--- src/rtl/ddr_definitions.sv ---
// ddr_definitions
//   Shared game-state encoding for the DDR design. stateGenerator drives a
//   STATE_BITS+1 wide state bus; consumers compare against these constants.
package ddr_definitions;

    localparam int STATE_BITS = 1;

    typedef logic [STATE_BITS:0] state_t;

    localparam state_t STATE_MENU  = 2'd0;
    localparam state_t STATE_GAME  = 2'd1;
    localparam state_t STATE_PAUSE = 2'd2;
    localparam state_t STATE_END   = 2'd3;

    // Counter width for a 0..n-1 counter, never narrower than one bit.
    function automatic int cnt_width(input int n);
        return (n > 1) ? $clog2(n) : 1;
    endfunction

endpackage

--- src/rtl/clock_divider_toggle.sv ---
// clk_div_toggle
//   Half-period counter with a registered toggle output. Counts 0..HALF-1
//   while en is high; on the wrap cycle it flips toggle and raises tick
//   (combinational, same cycle as the wrap) for downstream phase logic.
//   Ports:
//     clk    in   system clock, rising edge
//     reset  in   synchronous, active-high; clears counter and toggle
//     en     in   advance the counter this cycle; low holds everything
//     clr    in   synchronous clear, same effect as reset
//     toggle out  square wave, period 2*HALF cycles, driven from a flop
//     tick   out  high on the cycle the counter wraps (en qualified)
module clk_div_toggle
    import ddr_definitions::*;
#(
    parameter int HALF = 4
) (
    input  logic clk,
    input  logic reset,
    input  logic en,
    input  logic clr,
    output logic toggle,
    output logic tick
);

    localparam int CW = cnt_width(HALF);
    localparam logic [CW-1:0] LAST = CW'(HALF - 1);

    logic [CW-1:0] cnt;

    assign tick = en && (cnt == LAST);

    always_ff @(posedge clk) begin
        if (reset || clr) begin
            cnt    <= '0;
            toggle <= 1'b0;
        end else if (en) begin
            if (cnt == LAST) begin
                cnt    <= '0;
                toggle <= ~toggle;
            end else begin
                cnt <= cnt + 1'b1;
            end
        end
    end

endmodule

--- src/rtl/clock_divider.sv ---
// clock_divider
//   Derives phase-aligned 4/2/1 Hz square waves for game timing and a
//   free-running display multiplex clock. The slow chain runs only in
//   STATE_GAME, freezes in STATE_PAUSE and is cleared in any other state.
//   Ports:
//     clk          in   system clock, rising edge
//     reset        in   synchronous, active-high, highest priority
//     state        in   game state from stateGenerator
//     fourHz_CLK   out  4 Hz, 50% duty
//     twoHz_CLK    out  2 Hz, 50% duty
//     oneHz_CLK    out  1 Hz, 50% duty
//     display_CLK  out  DISPLAY_HZ, 50% duty, independent of state
module clock_divider
    import ddr_definitions::*;
#(
    parameter int CLK_FREQ_HZ = 100_000_000,
    parameter int DISPLAY_HZ  = 1000
) (
    input  logic                clk,
    input  logic                reset,
    input  logic [STATE_BITS:0] state,
    output logic                fourHz_CLK,
    output logic                twoHz_CLK,
    output logic                oneHz_CLK,
    output logic                display_CLK
);

    localparam int HALF4 = CLK_FREQ_HZ / 8;
    localparam int HALFD = CLK_FREQ_HZ / (2 * DISPLAY_HZ);

    logic       slow_en;
    logic       slow_clr;
    logic       tick4;
    logic       tickd_unused;
    logic [1:0] ph;

    // PAUSE is neither enabled nor cleared, so the whole slow chain holds.
    assign slow_en  = (state == STATE_GAME);
    assign slow_clr = (state != STATE_GAME) && (state != STATE_PAUSE);

    clk_div_toggle #(.HALF(HALF4)) u_c4 (
        .clk    (clk),
        .reset  (reset),
        .en     (slow_en),
        .clr    (slow_clr),
        .toggle (fourHz_CLK),
        .tick   (tick4)
    );

    clk_div_toggle #(.HALF(HALFD)) u_cd (
        .clk    (clk),
        .reset  (reset),
        .en     (1'b1),
        .clr    (1'b0),
        .toggle (display_CLK),
        .tick   (tickd_unused)
    );

    // Phase is tested before its increment: the very first tick after a
    // clear flips all three outputs high together, so every 1 Hz rising
    // edge lands on 2 Hz and 4 Hz rising edges.
    always_ff @(posedge clk) begin
        if (reset || slow_clr) begin
            ph        <= 2'd0;
            twoHz_CLK <= 1'b0;
            oneHz_CLK <= 1'b0;
        end else if (tick4) begin
            ph <= ph + 2'd1;
            if (!ph[0])
                twoHz_CLK <= ~twoHz_CLK;
            if (ph == 2'd0)
                oneHz_CLK <= ~oneHz_CLK;
        end
    end

endmodule

--- config.mk ---
export PLATFORM = ihp-sg13g2
export DESIGN_NAME = clock_divider
export DESIGN_NICKNAME = d
export VERILOG_FILES = /design/src/rtl/ddr_definitions.sv /design/src/rtl/clock_divider_toggle.sv /design/src/rtl/clock_divider.sv
export SDC_FILE = /design/constraint.sdc
export NUM_CORES = 1
export LEC_CHECK = 0
export BUFFER_PORTS_ARGS = -buffer_cell sg13g2_buf_2
export CORE_MARGIN = 20
export CORE_UTILIZATION = 47
export CTS_CLUSTER_SIZE = 5
export DETAILED_ROUTE_END_ITERATION = 8
export PLACE_DENSITY = 0.63
export SETUP_SLACK_MARGIN = 0.4
export SLEW_MARGIN = 20
export SYNTH_ARGS = -nofsm -noshare
export SYNTH_HDL_FRONTEND = slang
export SYNTH_SLANG_ARGS = --single-unit
--- constraint.sdc ---
create_clock -name clk -period 2.5 [get_ports clk]
set_input_delay 0.25 -clock clk [delete_from_list [all_inputs] [get_ports clk]]
set_output_delay 0.25 -clock clk [all_outputs]
set_load 0.005 [all_outputs]
== Yosys cells after proc, flatten, opt, wreduce, memory -nomap -nowiden ==
Index checks and enable logic that the tools add are counted.

* Add/subtract/negate cells: 3
* Equality and inequality tests: 5
* Muxes and demuxes: 1
* Bitwise logic cells: 5
* Reductions and logical operators: 8

{| class="wikitable"
|+ Operator list
! operator !! count
|-
| $add 24x1->24 const B || 1
|-
| $eq 24x24->1 const B || 1
|-
| $mux 24 || 1
|-
| $add 16x1->16 const B || 1
|-
| $eq 16x16->1 const B || 1
|-
| $reduce_and 2->1 || 3
|-
| $not 1->1 || 5
|-
| $add 2x1->2 const B || 1
|-
| $eq 2x1->1 const B || 1
|-
| $logic_and 1x1->1 || 2
|-
| $logic_not 2->1 || 1
|-
| $ne 2x1->1 const B || 1
|-
| $ne 2x2->1 const B || 1
|-
| $reduce_or 2->1 || 1
|-
| $logic_or 1x1->1 || 1
|}

* Flip-flop bits (word level): 46
* Bits of input ports: 4
* Output and inout port bits: 4
* Logic and storage cells: 29

== Depth between registers and ports, before layout ==
Gate-level depths: netlist of run 1.

* Depth in word-level cells: 3
* Gate-level depth with buffers: 7
* Gate-level depth less buffers: 5

== Modules after synthesis ==
Synthesis of run 1 repeated with hierarchy kept, for this count alone.

* Cell total of the unflattened synthesis: 259
* Area total of the unflattened synthesis: 4537.8 um^2

{| class="wikitable"
|+ By module, submodules not included
! module !! instances !! cells an instance !! area an instance (um^2) !! sequential area each (um^2)
|-
| clk_div_toggle at u_c4 || 1 || 146 || 2536.5 || 1224.7
|-
| clk_div_toggle at u_cd || 1 || 92 || 1638.4 || 832.8
|-
| clock_divider || 1 || 21 || 362.9 || 196.0
|}

== Worst setup path before layout of run 1 ==
Ideal clock, no wire load.

* Kind: input port to flip-flop
* Start: input state[1]
* End: register u_c4.cnt[20]
* Arrival time: 1032 ps
* Required time: 2381 ps
* Slack: 1349 ps
* Stages: 7
* Buffers on the path: 2
* Cell sequence: nand2b_2 or3_1 buf_2 buf_2 nor4_1 xnor2_1 nor2_1

* Cells in the longest elaborated chain, start to end: 3
* Elaborated cells between the ends (all ways): 5
* Classes of those cells: eq/ne (3); reduce/logical (2)

{| class="wikitable"
|+ RTL lines
! item !! RTL line !! text
|-
| from (decl) || clock_divider.sv:21 || <nowiki>input logic [STATE_BITS:0] state,</nowiki>
|-
| $ne 2x1->1 / $ne 2x2->1 (equally long branches) || clock_divider.sv:39 || <nowiki>assign slow_clr = (state != STATE_GAME) && (state != STATE_PAUSE);</nowiki>
|-
| $logic_and 1x1->1 || clock_divider.sv:39 ||
|-
| $logic_or 1x1->1 || clock_divider_toggle.sv:33 || <nowiki>if (reset || clr) begin</nowiki>
|-
| to (signal assigned) || clock_divider_toggle.sv:41 || <nowiki>cnt <= cnt + 1'b1;</nowiki>
|-
| to (decl) || clock_divider_toggle.sv:28 || <nowiki>logic [CW-1:0] cnt;</nowiki>
|}

Several ways; a longest one is shown, not always the timed one.
A chain may end at the register's enable or synchronous reset.

== Worst setup path in the final report of run 1 ==
* Start: register u_c4.cnt[0]
* End: register u_c4.cnt[16]

* Cells in the longest elaborated chain, start to end: 2
* Elaborated cells between the ends (all ways): 3
* Classes of those cells: add/sub (1); eq/ne (1); mux (1)

{| class="wikitable"
|+ RTL lines
! item !! RTL line !! text
|-
| $add 24x1->24 / $eq 24x24->1 (equally long branches) || clock_divider_toggle.sv:41, clock_divider_toggle.sv:37 ||
|-
| $mux 24 (*) || clock_divider_toggle.sv:37 || <nowiki>if (cnt == LAST) begin</nowiki>
|}

Every way passes the cells marked *; elsewhere a longest branch is shown, timed or not.

==> results_dict.tcl, run 1 <==
set metrics [dict create \
    rows 24 \
    cap_violations 0 \
    p_leak_nw 251.9 \
    cpPeakStageDelay_ps 230 \
    period_minus_slack_ps 1353 \
    hold_class "input port to flop" \
    drt-vias-per-instance 5.290 \
    drt_wl_total_microns 5120 \
    vdd_drop_max_uv 2983 \
    initial_core_util 0.4912 \
    crit_type "flop to flop" \
    status "finished, final reports clean" \
    top_layer "Metal4" \
    grt_usage 0.04509 \
    place.gp.congestion 0.4531 \
    fmax_mhz 739.3 \
    pwr_density_cell_mw_per_mm2 283.4 \
    yosys_register_bits 46 \
    clk_latency_ps 230 \
    detail-route-antenna-nets 0 \
    cp-start-kind "flop" \
    ioPinCount 8 \
    fin_area_sq_mm 0.004683 \
    wl_metal4_microns 96 \
    grt_overflow 0 \
    cp_common_cell "buf_1" \
    synth_top_area_share 0.5402 \
    num_vias 1603 \
    wl_metal3_microns 2333 \
    die_h_microns 134.2 \
    drive_gt1_frac 0.05941 \
    post-route-period-util 0.5411 \
    antenna_found_initial 0 \
    drv_fanout 0 \
    cp-end-kind "flop" \
    path_cells "nand2_1, or3_1, buf_1, buf_1, nor4_1, xnor2_1, nor2_1" \
    die_w_microns 134.2 \
    setup_violations 0 \
    htreeDepth 3 \
    hold_violations 0 \
    synth_seq_area_share 0.5402 \
    postCtsSetupBuffers 0 \
    synth_area_leaders "dfrbpq_1, xnor2_1, nor2_1" \
    rsz0062_at_grt "no" \
    wl_metal2_microns 2691 \
    cts_sinks 46 \
    ctsResizeCount 0 \
    portBuffers 7 \
    wire_per_inst_microns 16.90 \
    final_common_cell "nor2_1" \
    nets 307 \
    first_pass_iters 4 \
    required_ps 2620 \
    grt_pass1_vias 1698 \
    drt_iter0_drc 93 \
    clock-root-buffer "buf_4" \
    ys.flop_type "dfrbpq_1" \
    core_area_sq_mm 0.008491 \
    antennaDiodeCount 0 \
    synth_top_area_cell "dfrbpq_1" \
    maxSlewHeadroom 0.8712 \
    post-route-drc-count 0 \
    slew_violations 0 \
    cp_slowest_cell "dfrbpq_1" \
    clk_path_buf_depth 2 \
    worstMarginPinSlew_ps 323.1 \
    tns_ps 0 \
    synthCells 241 \
    syn_area_sq_mm 0.004171 \
    taps 0 \
    grt_pass1_wl_microns 9122 \
    synth.avg_cell_area_sq_um 17.31 \
    cts_buffers 9 \
    cts_hold_buf 0 \
    dp_hpwl_microns 3723 \
    skew_ps 5.783 \
    grt_max_degree 9 \
    dpl_cell_area_sq_mm 0.004541 \
    die_area_sq_mm 0.01801 \
    arrival_ps 1470 \
    yosysUniqueCellTypes 27 \
    worstPathMaxFanout 8 \
    ys_warn_count 1 \
    area_delta_synth_final_pct 12.27 \
    r2r_setup_slack_ps 1150 \
    final_cell_mix "nor2_1, dfrbpq_1, tiehi" \
    clk_pin_slew_ps 50 \
    tritoncts "done" \
]
## area by class of cell
cell class | count | area, sq um
fill | 471 | 3808
multi-input combinational | 173 | 1769
clock buffer | 9 | 130.6
inverter | 13 | 70.76
timing repair buffer | 14 | 114.3
clock inverter | 2 | 10.89
tie | 46 | 333.8
sequential | 46 | 2253
## state kept, by name, indices dropped and copies added (netlist names)
signal       count
oneHz_CLK        1
ph               2
twoHz_CLK        1
u_c4.cnt        24
u_c4.toggle      1
u_cd.cnt        16
u_cd.toggle      1
## worst paths after layout
kind,from,endpoint,cells after the start
worst max-delay path,u_c4.cnt[0],u_c4.cnt[16],7
worst max register to register,u_c4.cnt[0],u_c4.cnt[16],7
worst min-delay path,state[0],u_c4.cnt[0],5
worst min register to register,ph[0],ph[0],2
## synth_stat cells (2+ instances only)
cell	number
nor2_1	49
dfrbpq_1	46
xnor2_1	27
nand2_1	17
inv_1	13
xor2_1	12
nor4_1	11
nor3_1	9
nand4_1	7
nand3_1	6
and2_1	5
and4_1	5
a21oi_1	4
buf_1	4
nor2b_1	4
or2_1	4
buf_2	3
o21ai_1	3
mux2_1	2
nand3b_1	2
or3_1	2
## layer usage
layer / up-vias / track usage
Metal1: 905 / -
Metal2: 684 / 0.1135
Metal3: 14 / 0.07205
Metal4: 0 / 0
Metal5: - / 0
## critical path, delay by kind of cell, from the launching register on
family / cells / cell delay, ps
xor+xnor: 1 / 130
buf+inv: 2 / 300
flops: 1 / 230
simple gates: 4 / 580
## report_power, final
part	switching (W)	total, W	internal (W)
sequential	0.00000311	0.00100	0.000997
clock	0.000163	0.000299	0.000135
combinational	0.0000204	0.0000278	0.00000734
total	0.000187	0.00133	0.00114
## through the flow
| stage | worst slack (ps) | hold slack (ps) | cells | utilization | power [W] |
|---|---|---|---|---|---|
| floorplan | 1349 | 278.3 | 286 | - | 0.001035 |
| global placement | 1084 | 290.6 | 292 | 0.5348 | 0.001041 |
| detailed placement | 1071 | 305.9 | 292 | 0.5348 | 0.001041 |
| CTS | 1140 | 271.7 | 303 | 0.5515 | 0.001336 |
| global route | 990.1 | 281.4 | 303 | 0.5515 | 0.001363 |
| finish | 1147 | 284.3 | 303 | 0.5515 | 0.001327 |
## cell families (layout without fill, tap and decap cells)
family	count (synthesis)	count (layout)	share of synthesized area
and+or+nand+nor	124	124	0.2619
DFF	46	46	0.5402
xor gates and xnor gates	39	39	0.1357
buffers and inverters	21	38	0.03393
AOI/OAI and AO/OA	8	8	0.01782
muxes	2	2	0.008700
other	1	46	0.001740
Note: power is estimated with default switching activity, not from simulation.
==> run 2, diff against run 1 <==
==> constraint.sdc (replaced) <==
create_clock -name clk -period 1.3 [get_ports clk]
set_input_delay 0.13 -clock clk [delete_from_list [all_inputs] [get_ports clk]]
set_output_delay 0.13 -clock clk [all_outputs]
set_load 0.005 [all_outputs]
==> run 2 against run 1 <==
Against the previous run:
- fmax grew 20%
- critical path depth grew 1
- final cell count grew 14%
- design area grew 17%
- routed wire length grew 18%
- first-iteration DRC count shrank 40%
- via count grew 6.9%
- die area is the same
- clock skew is essentially flat
- utilization grew 9.1 points
- worst setup slack lost 970 ps
- critical endpoint is now u_c4.cnt[23]
- largest cell class unchanged
- highest routed layer unchanged
==> results_dict.tcl, run 2 (synthesis results as in run 1) <==
set metrics [dict create \
    grt_use_metal4 0 \
    drt-vias-per-instance 4.954 \
    metal3_usage 0.07245 \
    rows 24 \
    post-route-drc-count 0 \
    worstPathBufferInverterCount 3 \
    drv_fanout 0 \
    die_h_microns 134.2 \
    die_area_sq_mm 0.01801 \
    reg_top3 "u_c4.cnt: 24 flops, u_cd.cnt: 16 flops, ph: 2 flops" \
    required_ps 1410 \
    worstPathMaxFanout 5 \
    antennaDiodeCount 0 \
    die_w_microns 134.2 \
    maxSlewHeadroom 0.9205 \
    taps 0 \
    portBuffers 7 \
    fmax_mhz 889.6 \
    p_leak_nw 211.2 \
    period_minus_slack_ps 1124 \
    wire_per_inst_microns 17.51 \
    cp-end-kind "flop" \
    first_pass_iters 4 \
    tns_ps 0 \
    reg2reg_depth 8 \
    antenna_found_initial 0 \
    clock-root-buffer "buf_4" \
    num_vias 1714 \
    place.gp.congestion 0.4684 \
    nets 345 \
    dp_hpwl_microns 4122 \
    clk_pin_slew_ps 50 \
    path_delay_family "simple AND/OR/NAND/NOR gates" \
    fin_ws_ps 175.9 \
    slew_violations 0 \
    busiest_layer "Metal2" \
    vdd_drop_max_uv 2943 \
    post-route-period-util 0.8647 \
    detail-route-antenna-nets 0 \
    grt_max_degree 9 \
    skew_ps 6.187 \
    r2r-end "u_c4.cnt[23]" \
    r2r_setup_slack_ps 180 \
    setup_violations 0 \
    cp_num_cells 8 \
    instances_no_fill 346 \
    largest_register_ffs 24 \
    clk_path_buf_depth 2 \
    cp-start-kind "flop" \
    hold_class "input port to flop" \
    worstMarginPinSlew_ps 199.4 \
    core_area_sq_mm 0.008491 \
    grt_overflow 0 \
    drt_wl_total_microns 6058 \
    hold_violations 0 \
    cts_sinks 46 \
    path_cells "buf_8, and4_1, nand4_1, buf_2, buf_4, nor4_2, xnor2_1, nor2_2" \
    startpoint "u_c4.cnt[5]" \
    post-route-util 0.6429 \
    initial_core_util 0.4912 \
    drive_gt1_frac 0.2919 \
    grt_pass1_vias 1828 \
    dp_slack_ps 49.52 \
    status "finished, final reports clean" \
    crit_end "u_c4.cnt[23]" \
    cpPeakStageDelay_ps 210 \
    cts_buffers 9 \
    drt_iter0_drc 56 \
    cp_slowest_cell "dfrbpq_2" \
    crit_type "flop to flop" \
    grt_pass1_wl_microns 10090 \
    htreeDepth 3 \
    ioPinCount 8 \
    final_cell_mix "tiehi, buf_1, nor2_1" \
    top_register "u_c4.cnt" \
    pwr_density_cell_mw_per_mm2 481.1 \
    grt_usage 0.04983 \
    r2r_start "u_c4.cnt[5]" \
    cts_hold_buf 0 \
    area_delta_synth_final_pct 30.88 \
    dp_cells 297 \
    rsz0062_at_grt "yes" \
    arrival_ps 1240 \
    tritoncts "done" \
    cap_violations 0 \
    final_common_cell "tiehi" \
    clk_latency_ps 220 \
    grtUsagemetal2 0.1351 \
]
## run 2: cell types whose count changed in the layout (fill, tap and decap cells not counted), moves of 18 or more
cell | previous run | this run
nor2_1 | 49 | 29
dfrbpq_1 | 46 | 28
dfrbpq_2 | 0 | 18
buf_1 | 7 | 33
nor2_2 | 0 | 20
## run 2: per-layer routing
metal	vias up	routed length (microns)
Metal2	718	3591
Metal4	0	56
Metal5	-	0
Metal1	987	-
Metal3	9	2410
## run 2: power by group
part	switching, W	internal, W
clock	0.000320	0.000303
combinational	0.0000495	0.0000285
sequential	0.00000364	0.00192
## run 2: worst reg2reg max path, stage delays in order, from the launching register on
cell and delay [ps]:
dfrbpq_2 210, buf_8 70, and4_1 140, nand4_1 100, buf_2 120, buf_4 80
nor4_2 110, xnor2_1 130, nor2_2 50
## run 2: timing repair
action                     in CTS  in global routing
resized for setup              37                 15
cloned                          0                  0
pin swaps                      26                 12
setup buffers                  25                  8
setup endpoints to repair      37                 39
## run 2: how the worst min path moves through the flow
| stage | from | to | slack (ps) | cells past startpoint |
|---|---|---|---|---|
| after floorplan | u_cd.cnt[0] | u_cd.cnt[0] | 260 | 1 |
| after global placement | u_cd.cnt[0] | u_cd.cnt[0] | 270 | 1 |
| after detailed placement | u_cd.cnt[0] | u_cd.cnt[0] | 270 | 1 |
| after CTS | state[1] | u_c4.cnt[2] | 160 | 4 |
| after global routing | state[1] | u_c4.cnt[1] | 190 | 4 |
| final | state[1] | u_c4.cnt[1] | 180 | 4 |
## run 2: cell type report
cell class	count	area (sq um)
Inverter	13	70.76
Sequential cell	46	2286
Tie cell	46	333.8
Clock buffer	14	166.9
Fill cell	446	3032
Multi-Input combinational cell	173	2029
Clock inverter	2	10.89
Timing Repair Buffer	52	562.5
## run 2: metrics by stage
| step | hold slack [ps] | power (W) | instance area, sq um |
|---|---|---|---|
| 2_1_floorplan | 258.5 | 0.002001 | 4648 |
| 3_3_place_gp | 275.0 | 0.002019 | 4732 |
| 6_report | 176.4 | 0.002627 | 5460 |
| 4_1_cts | 163.4 | 0.002653 | 5327 |
| 5_1_grt | 187.2 | 0.002713 | 5460 |
| 3_5_place_dp | 273.7 | 0.002020 | 4732 |
==> run 3, diff against run 2 <==
--- a/config.mk
+++ b/config.mk
@@ -10,7 +10,8 @@
 export CORE_UTILIZATION = 47
 export CTS_CLUSTER_SIZE = 5
 export DETAILED_ROUTE_END_ITERATION = 8
-export PLACE_DENSITY = 0.63
+export PLACE_DENSITY = 0.66
+export REMOVE_ABC_BUFFERS = 1
 export SETUP_SLACK_MARGIN = 0.4
 export SLEW_MARGIN = 20
 export SYNTH_ARGS = -nofsm -noshare
==> constraint.sdc (replaced) <==
create_clock -name clk -period 0.91 [get_ports clk]
set_input_delay 0.091 -clock clk [delete_from_list [all_inputs] [get_ports clk]]
set_output_delay 0.091 -clock clk [all_outputs]
set_load 0.005 [all_outputs]
==> run 3 against run 2 <==
Against the previous run:
- the run now ends with setup timing unresolved
- sequential power increased by 42%
- utilization increased by 5.9 points
- first-iteration DRC count increased by 20%
==> results_dict.tcl, run 3 (synthesis results as in run 1) <==
set metrics [dict create \
    largest_register_ffs 24 \
    clk_pin_slew_ps 50 \
    die_area_sq_mm 0.01801 \
    slew_violations 0 \
    status "finished with violations" \
    r2r_setup_slack_ps -290 \
    hold_violations 0 \
    violations "setup timing" \
    setup_violations 38 \
    first_pass_iters 4 \
    grt_overflow 0 \
    grt_max_degree 9 \
    cp_slowest_cell "dfrbpq_2" \
    dp_slack_ps -243.0 \
    switching_power_w 0.0005112 \
    ioPinCount 8 \
    hold_depth 3 \
    num_vias 1933 \
    worstPathBufferInverterCount 3 \
    cp_common_cell "buf_1" \
    rows 24 \
    worstMarginPinSlew_ps 182.8 \
    fin_ws_ps -289.4 \
    final_cell_mix "buf_1, tiehi, dfrbpq_1" \
    worstPathMaxFanout 3 \
    place.gp.congestion 0.4650 \
    drv_fanout 0 \
    arrival_ps 1310 \
    grt_pass1_wl_microns 11250 \
    wl_metal3_microns 2479 \
    die_h_microns 134.2 \
    drive_gt1_frac 0.2796 \
    detail-route-antenna-nets 0 \
    path_delay_family "simple AND/OR/NAND/NOR gates" \
    cts_buffers 9 \
    holdWs_ps 172.9 \
    vdd_drop_max_uv 5649 \
    rsz0062_at_grt "yes" \
    tritoncts "done" \
    nets 401 \
    taps 0 \
    pwr_density_cell_mw_per_mm2 619.3 \
    grt_usage 0.05584 \
    top_register "u_c4.cnt" \
    r2r_start "u_c4.cnt[5]" \
    cp-end-kind "flop" \
    clock-root-buffer "buf_4" \
    cpPeakStageDelay_ps 210 \
    hold_class "input port to flop" \
    reg_top3 "u_c4.cnt: 24 flops, u_cd.cnt: 16 flops, ph: 2 flops" \
    drt-vias-per-instance 4.869 \
    portBuffers 7 \
    cap_violations 0 \
    htreeDepth 3 \
    clk_latency_ps 220 \
    switching_share 0.1384 \
    skew_ps 3.240 \
    hold_end "u_cd.cnt[0]" \
    final_common_cell "buf_1" \
    antenna_found_initial 0 \
    antennaDiodeCount 0 \
    power.share.clock 0.215 \
    top_layer "Metal4" \
    wl_metal2_microns 4242 \
    core_area_sq_mm 0.008491 \
    r2r-end "ph[1]" \
    maxSlewHeadroom 0.9271 \
    clk_path_buf_depth 2 \
    initial_core_util 0.4912 \
    die_w_microns 134.2 \
    worstHoldStart "reset" \
    required_ps 1020 \
    area_delta_synth_final_pct 42.93 \
    post-route-period-util 1.318 \
    seq_power_share 0.745 \
    internal_power_w 0.003181 \
    drt_iter0_drc 67 \
    dp_hpwl_microns 4653 \
    cts_sinks 46 \
    path_cells "nor4_2, nand4_1, buf_1, buf_1, buf_1, nor4_2, xnor2_1, nor2_1" \
    reg2reg_depth 8 \
    p_leak_nw 189.4 \
    cp-start-kind "flop" \
    crit_type "flop to flop" \
    post-route-drc-count 0 \
    p_comb_frac 0.040 \
    period_minus_slack_ps 1199 \
    fillers 406 \
    wire_per_inst_microns 17.31 \
    fmax_mhz 833.8 \
    grt_pass1_vias 2025 \
    wl_metal4_microns 152 \
    drt_wl_total_microns 6874 \
]
## run 3: through the flow
step                      area [sq um]  total power [W]  instances  setup TNS [ps]    util
after floorplan                   4427         0.002835        278           -5509       -
after global placement            5153         0.002889        366           -5445  0.6068
after detailed placement          5153         0.002890        366           -6308  0.6068
after CTS                         5685         0.003704        389           -5837  0.6694
after global routing              5962         0.003824        397           -8575  0.7021
final                             5962         0.003693        397           -5907  0.7021
## run 3: worst max path at each step
stage / from / to / slack [ps] / cells past startpoint
final: u_c4.cnt[5] / ph[1] / -290 / 8
after global routing: u_c4.cnt[15] / ph[1] / -390 / 8
after CTS: u_c4.cnt[11] / oneHz_CLK / -240 / 5
after detailed placement: u_c4.cnt[13] / oneHz_CLK / -240 / 5
after global placement: u_c4.cnt[10] / u_c4.cnt[21] / -200 / 6
after floorplan: u_c4.cnt[0] / u_c4.cnt[10] / -240 / 5
## run 3: worst register-to-register path, stage delays in order (launching register included)
cell      delay, ps
dfrbpq_2        210
nor4_2          160
nand4_1         190
buf_1           110
buf_1            60
buf_1            70
nor4_2          120
xnor2_1         120
nor2_1           50
## run 3: timing repair
item	CTS	global route
pin swaps	47	36
setup buffers	12	8
endpoints found under the hold margin	0	0
setup endpoints to repair	49	49
hold buffers	0	0
resized for setup	64	30
## run 3: area by class of cell
| type | count | area (sq um) | share of cell area |
|---|---|---|---|
| flip-flops and latches | 46 | 2272 | 0.3810 |
| multi-input cells | 173 | 2058 | 0.3451 |
| repair buffers | 108 | 1087 | 0.1823 |
| tie cells | 46 | 333.8 | 0.05600 |
| clock buffers | 9 | 130.6 | 0.02191 |
| inverters | 13 | 70.76 | 0.01187 |
| clock inverters | 2 | 10.89 | 0.001826 |
## run 3: power by group through the flow
stage	Sequential [W]	Combinational (W)	Clock, W
final	0.00275	0.000148	0.000795
after global routing	0.00274	0.000165	0.000915
after CTS	0.00274	0.000121	0.000838
after detailed placement	0.00278	0.000109	0
after global placement	0.00278	0.000108	0
after floorplan	0.00278	0.0000507	0
## run 3: routing by layer
metal / up-vias / track usage
Metal5: - / 0
Metal2: 811 / 0.1534
Metal4: 0 / 0
Metal1: 1096 / -
Metal3: 26 / 0.07962
